<file path="config.mk">
export PLATFORM = ihp-sg13g2
export DESIGN_NAME = rr_arbiter
export DESIGN_NICKNAME = d
export VERILOG_FILES = /design/src/rtl/rr_arbiter_pkg.sv /design/src/rtl/rr_arbiter_pick.sv /design/src/rtl/rr_arbiter.sv
export SDC_FILE = /design/constraint.sdc
export NUM_CORES = 1
export LEC_CHECK = 0
export ABC_AREA = 1
export ABC_CLOCK_PERIOD_IN_PS = 2400
export BUFFER_PORTS_ARGS = -buffer_cell sg13g2_buf_2
export CAP_MARGIN = 15
export CORE_ASPECT_RATIO = 0.9
export CORE_MARGIN = 35
export CORE_UTILIZATION = 59
export CTS_CLUSTER_DIAMETER = 50
export CTS_CLUSTER_SIZE = 5
export DETAILED_ROUTE_END_ITERATION = 10
export PLACE_DENSITY = 0.8
export SLEW_MARGIN = 10
export SYNTH_ARGS = -nofsm -noshare
export SYNTH_HDL_FRONTEND = slang
export SYNTH_SLANG_ARGS = --single-unit
</file>
<file path="constraint.sdc">
create_clock -name clk -period 2.4 [get_ports clk]
set_input_delay 0.24 -clock clk [delete_from_list [all_inputs] [get_ports clk]]
set_output_delay 0.24 -clock clk [all_outputs]
set_load 0.03 [all_outputs]
</file>
<file path="src/rtl/rr_arbiter_pkg.sv">
// Shared types and constants for the round-robin arbiter: FSM states,
// requester count, index/counter widths and a one-hot encoder helper.
package rr_arbiter_pkg;

  typedef enum logic {
    IDLE  = 1'b0,
    GRANT = 1'b1
  } state_e;

  localparam int NUM_REQ = 8;
  localparam int IDX_W   = 4;
  localparam int PTR_W   = 3;
  localparam int HOLD_W  = 4;

  localparam logic [IDX_W-1:0] IDX_NONE = 4'hF;

  // One-hot to binary; IDX_NONE when no bit is set.
  function automatic logic [IDX_W-1:0] onehot_to_idx(input logic [NUM_REQ-1:0] oh);
    logic [IDX_W-1:0] idx;
    idx = IDX_NONE;
    for (int i = 0; i < NUM_REQ; i++) begin
      if (oh[i]) idx = IDX_W'(i);
    end
    return idx;
  endfunction

endpackage

</file>
<file path="src/rtl/rr_arbiter_pick.sv">
// Combinational rotating priority picker: first set req bit at or above ptr,
// wrapping from the top requester back to 0. Zero when nothing is requested.
module rr_pick
  import rr_arbiter_pkg::*;
(
  input  logic [NUM_REQ-1:0] req,
  input  logic [PTR_W-1:0]   ptr,
  output logic [NUM_REQ-1:0] pick
);

  logic [PTR_W-1:0] slot;

  always_comb begin
    // NOTE: every always_comb output gets a default first so no path leaves it unassigned (no latch).
    pick = '0;
    slot = '0;
    // Scan from the farthest offset down so the nearest requester wins last.
    for (int i = NUM_REQ - 1; i >= 0; i--) begin
      slot = ptr + PTR_W'(i);
      if (req[slot]) pick = NUM_REQ'(1) << slot;
    end
  end

endmodule

</file>
<file path="src/rtl/rr_arbiter.sv">
// Round-robin arbiter with registered one-hot grant, release on done or
// dropped request, and a forced release with timeout pulse after MAX_HOLD cycles.
module rr_arbiter #(
  parameter int NUM_REQ  = 8,
  parameter int MAX_HOLD = 15
) (
  input  logic               clk,
  input  logic               rst,
  input  logic [NUM_REQ-1:0] req,
  input  logic               done,
  output logic [NUM_REQ-1:0] grant,
  output logic [3:0]         grant_idx,
  output logic               busy,
  output logic               timeout
);

  import rr_arbiter_pkg::*;

  state_e              state, state_nxt;
  logic [PTR_W-1:0]    ptr, ptr_nxt;
  logic [HOLD_W-1:0]   hold_cnt, hold_nxt;
  logic [NUM_REQ-1:0]  grant_nxt;
  logic                timeout_nxt;
  logic [NUM_REQ-1:0]  pick;
  logic                holder_req;
  logic                hold_limit;

  rr_pick u_pick (
    .req  (req),
    .ptr  (ptr),
    .pick (pick)
  );

  assign grant_idx  = onehot_to_idx(grant);
  assign busy       = (state == GRANT);
  assign holder_req = |(req & grant);
  assign hold_limit = (hold_cnt == HOLD_W'(MAX_HOLD - 1));

  always_comb begin
    state_nxt   = state;
    grant_nxt   = grant;
    ptr_nxt     = ptr;
    hold_nxt    = hold_cnt;
    timeout_nxt = 1'b0;

    unique case (state)
      IDLE: begin
        if (|req) begin
          state_nxt = GRANT;
          grant_nxt = pick;
          hold_nxt  = '0;
        end
      end

      GRANT: begin
        // A normal release wins over a simultaneous hold-limit expiry.
        if (done || !holder_req) begin
          state_nxt = IDLE;
          grant_nxt = '0;
          ptr_nxt   = grant_idx[PTR_W-1:0] + PTR_W'(1);
        end else if (hold_limit) begin
          state_nxt   = IDLE;
          grant_nxt   = '0;
          ptr_nxt     = grant_idx[PTR_W-1:0] + PTR_W'(1);
          hold_nxt    = hold_cnt + HOLD_W'(1);
          timeout_nxt = 1'b1;
        end else begin
          hold_nxt = hold_cnt + HOLD_W'(1);
        end
      end
    endcase
  end

  always_ff @(posedge clk or posedge rst) begin
    if (rst) begin
      state    <= IDLE;
      grant    <= '0;
      ptr      <= '0;
      hold_cnt <= '0;
      timeout  <= 1'b0;
    end else begin
      // NOTE: sequential state uses non-blocking assignments so all registers update from pre-edge values.
      state    <= state_nxt;
      grant    <= grant_nxt;
      ptr      <= ptr_nxt;
      hold_cnt <= hold_nxt;
      timeout  <= timeout_nxt;
    end
  end

endmodule
</file>
# [Word-level counts from Yosys, hierarchy flattened]
# Index checks and enable logic that the tools add are counted.
[op_classes] eq_ne=4 n_reduce_logical=8 bitwise_logic=2 magnitude_cmp=8 n_addsub=9 muxes=48 shifts=8
[ops] cell="8-bit two-way mux" count=11
[ops] cell="1-bit by 3-bit left shift with 8-bit output (first input constant)" count=8
[ops] cell="4-bit two-way mux" count=10
[ops] cell="3-bit by 4-bit < comparator with 1-bit output (second input constant)" count=8
[ops] cell="1-bit binary-select mux with 3-bit select" count=8
[ops] cell="8-bit case mux with 2 select lines" count=1
[ops] cell="8-bit OR reduction" count=2
[ops] cell="1-bit two-way mux" count=14
[ops] cell="3-bit adder (second input constant)" count=4
[ops] cell="8-bit bitwise AND" count=1
[ops] cell="4-bit case mux with 2 select lines" count=1
[ops] cell="3-bit by 1-bit adder with 3-bit output (second input constant)" count=2
[ops] cell="3-bit by 2-bit adder with 3-bit output (second input constant)" count=2
[ops] cell="3-bit two-way mux" count=2
[ops] cell="2-bit AND reduction" count=3
[ops] cell="4-bit by 1-bit adder with 4-bit output (second input constant)" count=1
[ops] cell="4-bit == test (second input constant)" count=1
[ops] cell="2-bit != test (second input constant)" count=2
[ops] cell="3-bit by 1-bit != test with 1-bit output (second input constant)" count=1
[ops] cell="1-bit case mux with 2 select lines" count=1
[ops] cell="2-bit nonzero test" count=1
[ops] cell="1-bit zero test" count=1
[ops] cell="1-bit logical OR" count=1
[ops] cell="1-bit NOT" count=1
[word_totals] wordCells=92 inputBits=11 register_bits=17 out_inout_bits=14

# [Longest topological paths before layout]
# Gate-level depths: netlist of run 1.
[logic_depth] depth_word=13 depth_mapped=19 depth_no_buf=18

# [Hierarchy]
# A second synthesis of run 1 with hierarchy kept.
[hier_totals] cells_unflattened=361 area_unflattened_um2=3882.8
[modules_own_cells] module="rr_pick" seq_area_each_um2=0.0 n_inst=1 area_per_inst_um2=2162.8 cells_each=237
[modules_own_cells] module="rr_arbiter" seq_area_each_um2=832.8 n_inst=1 area_per_inst_um2=1720.1 cells_each=124

# [Worst setup path before layout of run 1]
# OpenSTA, ideal clock, no wires.
[synth_timing] path_type="reg2reg" startpoint="register ptr[0]" endpoint="register grant[6]" path_stages_with_launch=15 setup_time_ns=0.128 period_less_slack_ns=1.334 path_buffers=2 t_arrival_ns=1.206 path_slack_ns=1.066 t_required_ns=2.272 path_cell_list="dfrbpq_1 buf_16 nand2_1 xnor2_1 nand3_1 nand2_2 buf_4 inv_2 o21ai_1 o21ai_1 a21oi_1 nor2b_1 o21ai_1 nand2_1 o21ai_1"
[synth_via] elab_chain_len=13 word_cells_on_any_way=41 cone_classes="add/sub (7); shift (8); mux (26)"
[synth_lines] item="start, declared" line_no="rr_arbiter.sv:20" rtl="logic [PTR_W-1:0] ptr, ptr_nxt;"
[synth_lines] item="start signal, assigned" line_no="rr_arbiter.sv:85" rtl="ptr <= ptr_nxt;"
[synth_lines] item="3-bit adder" line_no="rr_arbiter_pick.sv:19" rtl="slot = ptr + PTR_W'(i);"
[synth_lines] item="1-bit binary-select mux with 3-bit select" line_no="rr_arbiter_pick.sv:20" rtl="if (req[slot]) pick = NUM_REQ'(1) << slot;"
[synth_lines] item="1-bit two-way mux (implied by the code)" line_no="rr_arbiter_pick.sv:20"
[synth_lines] item="8-bit two-way mux (7 in series)" line_no="rr_arbiter_pick.sv:20"
[synth_lines] item="8-bit two-way mux *" line_no="rr_arbiter_pick.sv:20"
[synth_lines] item="8-bit two-way mux *" line_no="rr_arbiter.sv:48" rtl="if (|req) begin"
[synth_lines] item="8-bit case mux with 2 select lines *" line_no="rr_arbiter.sv:46" rtl="unique case (state)"
[synth_lines] item="end signal, assigned" line_no="rr_arbiter.sv:84" rtl="grant <= grant_nxt;"
[synth_lines] item="end, declared" line_no="rr_arbiter.sv:11" rtl="output logic [NUM_REQ-1:0] grant,"
# Every way passes the cells marked *; elsewhere a longest branch is shown, timed or not. The select of a mux whose other input is x is not followed.
# A chain may end at the register's enable or synchronous reset.

# [Worst setup path after layout of run 1]
[layout_timing] startpoint="register ptr[1]" endpoint="register grant[2]"
# The elaborated chain is that of the path after synthesis.

==> flow_summary.toml, run 1 <==
[outcome]
status = "complete, no violations"

[global_routing]
grt_overflow = 0
antenna_found_initial = 0
globalRouteTotalUtil_pct = 4.90
grt_max_degree = 9
first_global_vias = 2145
grt_pass1_wl_um = 12900

[floorplan]
io_pins = 25
start_util_pct = 64.4
rows = 18
coreArea_um2 = 5550
die_area_um2 = 21900
die_w_um = 152
n_tap_cell = 0
fp.dieH_um = 144

[sta]
setup_violations = 0
grt_setup_unrepaired = "false"
finalMaxSlewViolations = 0
skew_ns = 0.00106
max_freq_mhz = 548
drv_fanout = 0
fin_crit_sh_pct = 76.0
worst_pin_slew_ns = 0.473
finalCriticalPeriod_ns = 1.82
setup-tns-final_ns = 0
hold_viol = 0
relSlewSlack_pct = 81.1

[clocking]
path_clk_slew_ns = 0.04
cts_buffer_depth = 2
cts_tree = "built"
clock_latency_ns = 0.18
cts_root_buf = "buf_4"
ctsHtreeMaxLevel = 2
cts_inserted_buffers = 5
ctsResizeCount = 0
cts_sinks = 17
postCtsHoldBufs = 0
postCtsSetupBuffers = 0

[synth]
synth-seq-cells = 17
ys_seq_area_share_pct = 23.3
yosys.area.top_type_share_pct = 23.3
synth_ff_type = "dfrbpq_1"
synthCells = 337
syn_nets = 348
synth_cell_types = 30
synth.largest_area_cell = "dfrbpq_1"
yosysWarnings = 1
syn_area_um2 = 3580
avgSynthCellArea_um2 = 10.6
yosys-top-cells-area = "dfrbpq_1, nand2_1, a21oi_1"

[setup_path]
cp_cell_sequence = "buf_1 -> nand2_1 -> xnor2_1 -> nand3_1 -> nand2_2 -> buf_1 -> a21oi_1 -> nand2_1 -> nand2_1 -> nand2_1 -> nand2_1 -> nand2_1 -> nand2_1 -> nand2_1 -> nand2_1 -> nand2_1 -> nand2_1 -> nand2_1"
path_delay_family = "simple AND/OR/NAND/NOR gates"
crit_arrival_ns = 1.89
critical_path_buf_inv_count = 2
timing.rr.start = "ptr[1]"
rr_worst_depth = 18
endpoint_kind = "register"
worst-path-max-fanout = 8
setup.worst_path.start_class = "register"
crit_top_cell = "nand2_1"
r2r_slack_ns = 0.58
worstSetupPathType = "reg2reg"
critPathSlowestCell = "dfrbpq_1"
slowest_delay_ns = 0.22
cp.required_ns = 2.47
r2r-end = "grant[2]"

[place]
post-dp-hpwl_um = 6720
io_buffers = 24
place.gp.congestion = 0.481
placed_area_um2 = 3700

[finish]
final_area_um2 = 3780
fillers = 317
drive_gt1_share_pct = 11.8
num_antenna_cells = 0
final_common_cell = "nand2_1"
final_nets = 384
syn_to_final_growth_pct = 5.78
most-common-layout-cells = "nand2_1, a21oi_1, inv_1"

[routing]
drtPass1Iterations = 4
routed_wl_um = 8060
wl_per_cell_um = 21.5
via_count = 2248
drt-initial-drc-count = 164
via_per_inst = 6.01
post-route-drc-count = 0
wl_metal2_um = 3910
wl_metal4_um = 435
drt.antenna.violating_nets = 0
metal3WireLength_um = 3720

[job]
maxCapViolCount = 0

[hold_path]
hold_start = "hold_cnt[3]"
worstHoldPathCells = 2
hold_path.class = "reg2reg"
worst_hold_path.endpoint = "hold_cnt[3]"
worst min-delay path: stages (launching register included):
cell and delay, ns:
dfrbpq_1 0.19, a21oi_1 0.06, nor3_1 0.04
per-stage QoR:
stage	utilization (%)	hold WS [ns]	worst slack, ns	instances
after floorplan	-	0.270	1.07	337
after global placement	66.6	0.285	0.649	366
after detailed placement	66.6	0.303	0.633	366
after CTS	68.2	0.313	0.616	374
after global routing	68.2	0.324	0.352	374
final	68.2	0.315	0.576	374
cells by family after synthesis:
| logic type | count (synthesis) | synth area share [%] |
|---|---|---|
| buffers and inverters | 49 | 12.0 |
| XOR/XNOR | 6 | 2.43 |
| flip-flops | 17 | 23.3 |
| AO/OA/AOI/OAI | 88 | 23.2 |
| AND/OR/NAND/NOR | 177 | 39.1 |
layout make-up:
type,instances,area [µm²],area share (%)
multi-input cells,271,2320,61.2
repair buffers,37,312,8.25
inverters,41,236,6.23
clock inverters,3,16.3,0.431
flip-flops and latches,17,833,22.0
clock buffers,5,72.6,1.92
state kept, by name, summed over array words and instances (netlist names):
register / cells
busy: 1
grant: 8
hold_cnt: 4
ptr: 3
timeout: 1
routing by layer:
layer	vias to the layer above	global-route usage [%]	share of wire, %
Metal2	983	12.0	48
Metal4	0	0	5.4
Metal5	-	0	0
Metal3	86	8.12	46
Metal1	1179	-	-
cells in the mapped netlist (2+ instances only):
cell,count
nand2_1,113
a21oi_1,51
inv_1,36
o21ai_1,29
dfrbpq_1,17
nand3_1,16
nor2_1,15
nand2_2,7
nor3_1,7
xnor2_1,5
and2_1,4
inv_2,4
nand2b_1,4
nor2b_1,4
a21o_1,3
buf_8,3
a221oi_1,2
a22oi_1,2
buf_16,2
buf_2,2
nor4_1,2
how the worst max path moves through the flow:
stage,startpoint,to,slack (ns),cells past startpoint
after floorplan,ptr[0],grant[6],1.07,14
after global routing,ptr[1],grant[2],0.35,18
after detailed placement,ptr[1],grant[2],0.63,18
after global placement,ptr[1],grant[2],0.65,18
final,ptr[1],grant[2],0.58,18
after CTS,ptr[1],grant[2],0.62,18
Power of run 1 is not shown: default switching activity piles up to over one toggle a cycle in this logic, so the estimate is an artifact.
==> inputs of run 2 (changes only) <==
--- a/config.mk
+++ b/config.mk
@@ -6,16 +6,16 @@
 export NUM_CORES = 1
 export LEC_CHECK = 0
 export ABC_AREA = 1
-export ABC_CLOCK_PERIOD_IN_PS = 2400
+export ABC_CLOCK_PERIOD_IN_PS = 1600
 export BUFFER_PORTS_ARGS = -buffer_cell sg13g2_buf_2
 export CAP_MARGIN = 15
 export CORE_ASPECT_RATIO = 0.9
 export CORE_MARGIN = 35
-export CORE_UTILIZATION = 59
+export CORE_UTILIZATION = 55
 export CTS_CLUSTER_DIAMETER = 50
 export CTS_CLUSTER_SIZE = 5
 export DETAILED_ROUTE_END_ITERATION = 10
-export PLACE_DENSITY = 0.8
+export PLACE_DENSITY = 0.78
 export SLEW_MARGIN = 10
 export SYNTH_ARGS = -nofsm -noshare
 export SYNTH_HDL_FRONTEND = slang
==> constraint.sdc (replaced) <==
create_clock -name clk -period 1.6 [get_ports clk]
set_input_delay 0.16 -clock clk [delete_from_list [all_inputs] [get_ports clk]]
set_output_delay 0.16 -clock clk [all_outputs]
set_load 0.03 [all_outputs]
==> flow_summary.toml, run 2 (same netlist as run 1, synthesis figures left out) <==
[outcome]
status = "complete, no violations"

[sta]
drv_fanout = 0
relSlewSlack_pct = 86.3
max_freq_mhz = 630
setup_violations = 0
skew_ns = 0.00645
fin_crit_sh_pct = 99.2
hold_viol = 0
worst_pin_slew_ns = 0.342
grt_setup_unrepaired = "true"
finalCriticalPeriod_ns = 1.59
finalMaxSlewViolations = 0

[setup_path]
endpoint_kind = "register"
worst-path-max-fanout = 8
critPathSlowestCell = "dfrbpq_2"
cp.required_ns = 1.67
cp_cell_sequence = "buf_2 -> nand2_1 -> nand3_1 -> nand2_1 -> nand2_1 -> nand2_2 -> nand2_2 -> o21ai_1 -> a21oi_1 -> o21ai_1 -> nand2_1 -> o21ai_1 -> nand2_1 -> nand2_1"
setup.worst_path.start_class = "register"
slowest_delay_ns = 0.24
timing.rr.start = "ptr[0]"
crit_top_cell = "nand2_1"
startpoint = "ptr[0]"
worstSetupPathType = "reg2reg"
crit_arrival_ns = 1.66

[routing]
wl_per_cell_um = 21.4
via_per_inst = 6.07
routed_wl_um = 8850
post-route-drc-count = 0
via_count = 2511
wl_metal2_um = 4400
drtPass1Iterations = 4
drt.antenna.violating_nets = 0
drt-initial-drc-count = 181
metal3WireLength_um = 3780
topRoutingLayerUsed = "Metal5"
wl_metal4_um = 658

[floorplan]
io_pins = 25
fp.dieH_um = 147
n_tap_cell = 0
die_area_um2 = 22700
rows = 19
die_w_um = 155
start_util_pct = 58.6
coreArea_um2 = 6100

[place]
post-dp-hpwl_um = 6890
place.gp.congestion = 0.477
io_buffers = 24

[finish]
largest_reg_flops = 8
final_common_cell = "nand2_1"
most-common-layout-cells = "nand2_1, a21oi_1, buf_1"
regMostFlops = "grant"
final_nets = 424
syn_to_final_growth_pct = 19.0
num_antenna_cells = 0
largestRegisters = "grant (8), hold_cnt (4), ptr (3)"
multiInputGateArea_um2 = 2400
seq_area_um2 = 836
postLayoutCoreUtil_pct = 69.8
drive_gt1_share_pct = 19.1
fillers = 337

[global_routing]
grt_max_degree = 9
globalRouteTotalUtil_pct = 4.91
antenna_found_initial = 0
first_global_vias = 2300
grt_pass1_wl_um = 13400
grt_overflow = 0

[clocking]
postCtsHoldBufs = 0
ctsHtreeMaxLevel = 2
cts_root_buf = "buf_4"
cts_buffer_depth = 2
clock_latency_ns = 0.19
cts_tree = "built"
cts_sinks = 17
cts_inserted_buffers = 5
path_clk_slew_ns = 0.04

[hold_path]
hold_path.class = "in2reg"
hold_start = "req[2]"

[job]
maxCapViolCount = 0
==> run 2: cell count changes in the layout (fill, tap and decap cells not counted), moves of 4 or more <==
| cell | delta |
|---|---|
| buf_1 | +28 |
| nand2_2 | +12 |
| buf_8 | +4 |
| buf_2 | +6 |
| nand2_1 | -12 |
| a21oi_2 | +5 |
| a21oi_1 | -5 |
==> run 2: what timing repair did <==
action | 4_1_cts | 5_1_grt
pin swaps | 2 | 19
setup buffers | 2 | 15
resized for setup | 1 | 31
setup endpoints to repair | 7 | 8
==> run 2: worst paths after layout <==
| kind | to | slack [ns] | depth (start not counted) |
|---|---|---|---|
| min | grant[2] | 0.27 | 5 |
| max reg2reg | grant[7] | 0.01 | 14 |
| max | grant[7] | 0.01 | 14 |
| max in group asynchronous | busy | 1.04 | 3 |
| min in group asynchronous | ptr[1] | 0.29 | 2 |
| min reg2reg | hold_cnt[1] | 0.31 | 2 |
==> run 2: metrics by stage <==
| stage | setup slack (ns) | hold WS, ns | cell area (µm²) | setup TNS, ns | cells |
|---|---|---|---|---|---|
| 2_1_floorplan | 0.266 | 0.270 | 3580 | 0 | 337 |
| 3_5_place_dp | -0.0368 | 0.297 | 3880 | -0.0728 | 389 |
| 6_report | 0.0128 | 0.267 | 4260 | 0 | 414 |
| 4_1_cts | 0.00391 | 0.259 | 3990 | 0 | 399 |
| 5_1_grt | -0.0912 | 0.294 | 4260 | -0.538 | 414 |
| 3_3_place_gp | 0.0000533 | 0.282 | 3880 | 0 | 389 |
==> run 2: critical path, delay by kind of cell (launching register included) <==
family | cells | cell delay [ns]
buf+inv | 1 | 0.12
simple gates | 9 | 0.74
compound gates | 4 | 0.36
flops | 1 | 0.24
==> run 2: metal layers <==
metal | GRT usage, % | vias up
Metal1 | - | 1262
Metal2 | 11.7 | 1119
Metal3 | 8.21 | 128
Metal4 | 0.0577 | 2
Metal5 | 0 | -
==> run 2: layout make-up <==
class                   instances  share of cell area, %
multi-input cells             271                   56.3
flip-flops and latches         17                   19.7
repair buffers                 77                   16.3
inverters                      41                   5.67
clock buffers                   5                   1.71
clock inverters                 3                  0.384
Power of run 2 is left out for the same reason.
==> inputs of run 3 (changes only) <==
--- a/config.mk
+++ b/config.mk
@@ -5,17 +5,16 @@
 export SDC_FILE = /design/constraint.sdc
 export NUM_CORES = 1
 export LEC_CHECK = 0
-export ABC_AREA = 1
 export ABC_CLOCK_PERIOD_IN_PS = 1600
 export BUFFER_PORTS_ARGS = -buffer_cell sg13g2_buf_2
 export CAP_MARGIN = 15
 export CORE_ASPECT_RATIO = 0.9
 export CORE_MARGIN = 35
-export CORE_UTILIZATION = 55
+export CORE_UTILIZATION = 57
 export CTS_CLUSTER_DIAMETER = 50
 export CTS_CLUSTER_SIZE = 5
 export DETAILED_ROUTE_END_ITERATION = 10
-export PLACE_DENSITY = 0.78
+export PLACE_DENSITY = 0.79
 export SLEW_MARGIN = 10
 export SYNTH_ARGS = -nofsm -noshare
 export SYNTH_HDL_FRONTEND = slang
==> flow_summary.toml, run 3 <==
[outcome]
status = "complete, no violations"

[setup_path]
setup.worst_path.start_class = "register"
crit_arrival_ns = 1.58
cp.required_ns = 1.66
worst-path-max-fanout = 7
endpoint_kind = "register"
cp_cell_sequence = "buf_4 -> buf_2 -> buf_2 -> mux4_1 -> a221oi_1 -> or2_1 -> nand4_1 -> o21ai_1"
crit_top_cell = "buf_2"
slowest_delay_ns = 0.24
worstSetupPathType = "reg2reg"
path_delay_family = "buffers and inverters"
critPathSlowestCell = "mux4_1"
critical_path_buf_inv_count = 3

[global_routing]
globalRouteTotalUtil_pct = 6.54
antenna_found_initial = 0
grt_pass1_wl_um = 19500
grt_max_degree = 9
first_global_vias = 3023
grt_overflow = 0

[synth]
synth_most_common_cell = "nor2_1"
synth.largest_area_cell = "dfrbpq_1"
synth_ff_type = "dfrbpq_1"
avgSynthCellArea_um2 = 12.7
syn_nets = 376
yosysWarnings = 1
yosys-top-cells-count = "nor2_1, o21ai_1, nand2_1"
synth_cell_types = 30
synthCells = 365
ys_seq_area_share_pct = 18.0
syn_area_um2 = 4620
yosys.area.top_type_share_pct = 18.0
yosys-top-cells-area = "dfrbpq_1, mux4_1, nor2_1"
synth-seq-cells = 17

[finish]
final_nets = 444
largestRegisters = "grant (8), hold_cnt (4), ptr (3)"
syn_to_final_growth_pct = 10.8
seq_area_um2 = 838
multiInputGateArea_um2 = 3230
final_common_cell = "buf_1"
regMostFlops = "grant"
num_antenna_cells = 0
drive_gt1_share_pct = 13.4
largest_reg_flops = 8
most-common-layout-cells = "buf_1, buf_2, nor2_1"
fillers = 405
final_cell_count_no_fill = 434

[place]
io_buffers = 24
post-dp-hpwl_um = 10600
dp_cells = 422
place.gp.congestion = 0.500

[sta]
setup-tns-final_ns = 0
fin_crit_sh_pct = 95.0
finalCriticalPeriod_ns = 1.52
max_freq_mhz = 658
skew_ns = 0.00321
worst_pin_slew_ns = 0.306
relSlewSlack_pct = 87.8
setup_violations = 0
drv_fanout = 0
hold_viol = 0
finalMaxSlewViolations = 0
timing.hold.ws_ns = 0.221

[power_and_ir_drop]
swShare_pct = 47.9
p_int_mw = 2.36
p_switching_mw = 2.17
clkPwrFrac_pct = 5.2
power.share.sequential_pct = 19.6
max-vdd-ir-drop_v = 0.00778
powerDensity_nw_per_um2 = 886
p_leak_nw = 173
p_comb_share_pct = 75.2

[hold_path]
hold_path.class = "in2reg"

[clocking]
cts_buffer_depth = 2
path_clk_slew_ns = 0.04
postCtsHoldBufs = 0
cts_root_buf = "buf_4"
cts_sinks = 17
cts_inserted_buffers = 5
ctsHtreeMaxLevel = 2
cts_tree = "built"
clock_latency_ns = 0.19

[routing]
drtPass1Iterations = 4
via_per_inst = 7.21
post-route-drc-count = 0
routed_wl_um = 13100
drt-initial-drc-count = 349
drt.antenna.violating_nets = 0
wl_per_cell_um = 30.1
via_count = 3128

[floorplan]
fp.dieH_um = 155
rows = 21
die_area_um2 = 25600
n_tap_cell = 0
io_pins = 25
start_util_pct = 61.5
die_w_um = 165
coreArea_um2 = 7510

[job]
maxCapViolCount = 0
==> run 3: cell count changes after synthesis, sizes merged, moves of 13 or more <==
| cell | change |
|---|---|
| a21oi | -23 |
| nand2 | -90 |
| mux4 | +13 |
| buf | +32 |
| nor2 | +25 |
| mux2 | +14 |
| inv | -23 |
| a22oi | +19 |
==> run 3: worst min-delay path, stage by stage <==
cell and delay, ns:
buf_2 0.06, nor2b_1 0.04, nand2_1 0.05, a21oi_1 0.06
==> run 3: cell families (layout without fill, tap and decap cells) <==
group	count (synthesis)	after routing	share of synthesized area (%)
AND/OR/NAND/NOR	160	160	29.9
buffers and inverters	58	127	12.4
AO/OA/AOI/OAI	98	98	21.9
XOR/XNOR	5	5	1.57
flip-flops	17	17	18.0
multiplexers	27	27	16.2
==> run 3: per-stage QoR <==
step | power, mW | util, % | cell area, µm² | worst slack [ns]
3_5_place_dp | 4.09 | 65.8 | 4940 | 0.0271
6_report | 4.53 | 68.2 | 5120 | 0.0800
4_1_cts | 4.34 | 67.0 | 5030 | 0.00346
3_3_place_gp | 4.05 | 65.8 | 4940 | 0.0553
2_1_floorplan | 3.32 | - | 4620 | 0.223
5_1_grt | 4.77 | 68.2 | 5120 | -0.00436
==> run 3: path summary, 6_finish.rpt <==
check                      startpoint        to  slack [ns]  cells after the start
hold reg to reg                ptr[0]    ptr[0]        0.34                      2
max in group asynchronous         rst    ptr[1]        1.00                      3
setup reg to reg               ptr[0]  grant[5]        0.08                      8
setup / recovery               ptr[0]  grant[5]        0.08                      8
min in group asynchronous         rst  grant[0]        0.33                      2
hold / removal                   done      busy        0.22                      4
==> run 3: routing by layer <==
| metal | track usage [%] | up-vias | wire length [µm] |
|---|---|---|---|
| Metal1 | - | 1467 | - |
| Metal2 | 14.5 | 1441 | 5560 |
| Metal3 | 11.4 | 204 | 6120 |
| Metal4 | 0.156 | 16 | 1120 |
| Metal5 | 0.407 | - | 249 |
==> run 3: layout make-up <==
| class | count | share of cell area [%] |
|---|---|---|
| clock inverters | 3 | 0.319 |
| inverters | 18 | 1.91 |
| flip-flops and latches | 17 | 16.4 |
| clock buffers | 5 | 1.42 |
| multi-input cells | 290 | 63.0 |
| repair buffers | 101 | 16.9 |
==> run 3: timing repair <==
item	in CTS	in global routing
resized for setup	0	17
setup endpoints to repair	0	8
setup buffers	0	4
==> run 3: power by group through the flow <==
stage	combinational, mW	sequential, mW	clock, mW
3_5_place_dp	3.21	0.882	0
5_1_grt	3.63	0.900	0.246
6_report	3.41	0.891	0.234
4_1_cts	3.23	0.874	0.232
2_1_floorplan	2.44	0.878	0
3_3_place_gp	3.18	0.876	0
No activity file was read; power rests on OpenSTA's default activity.
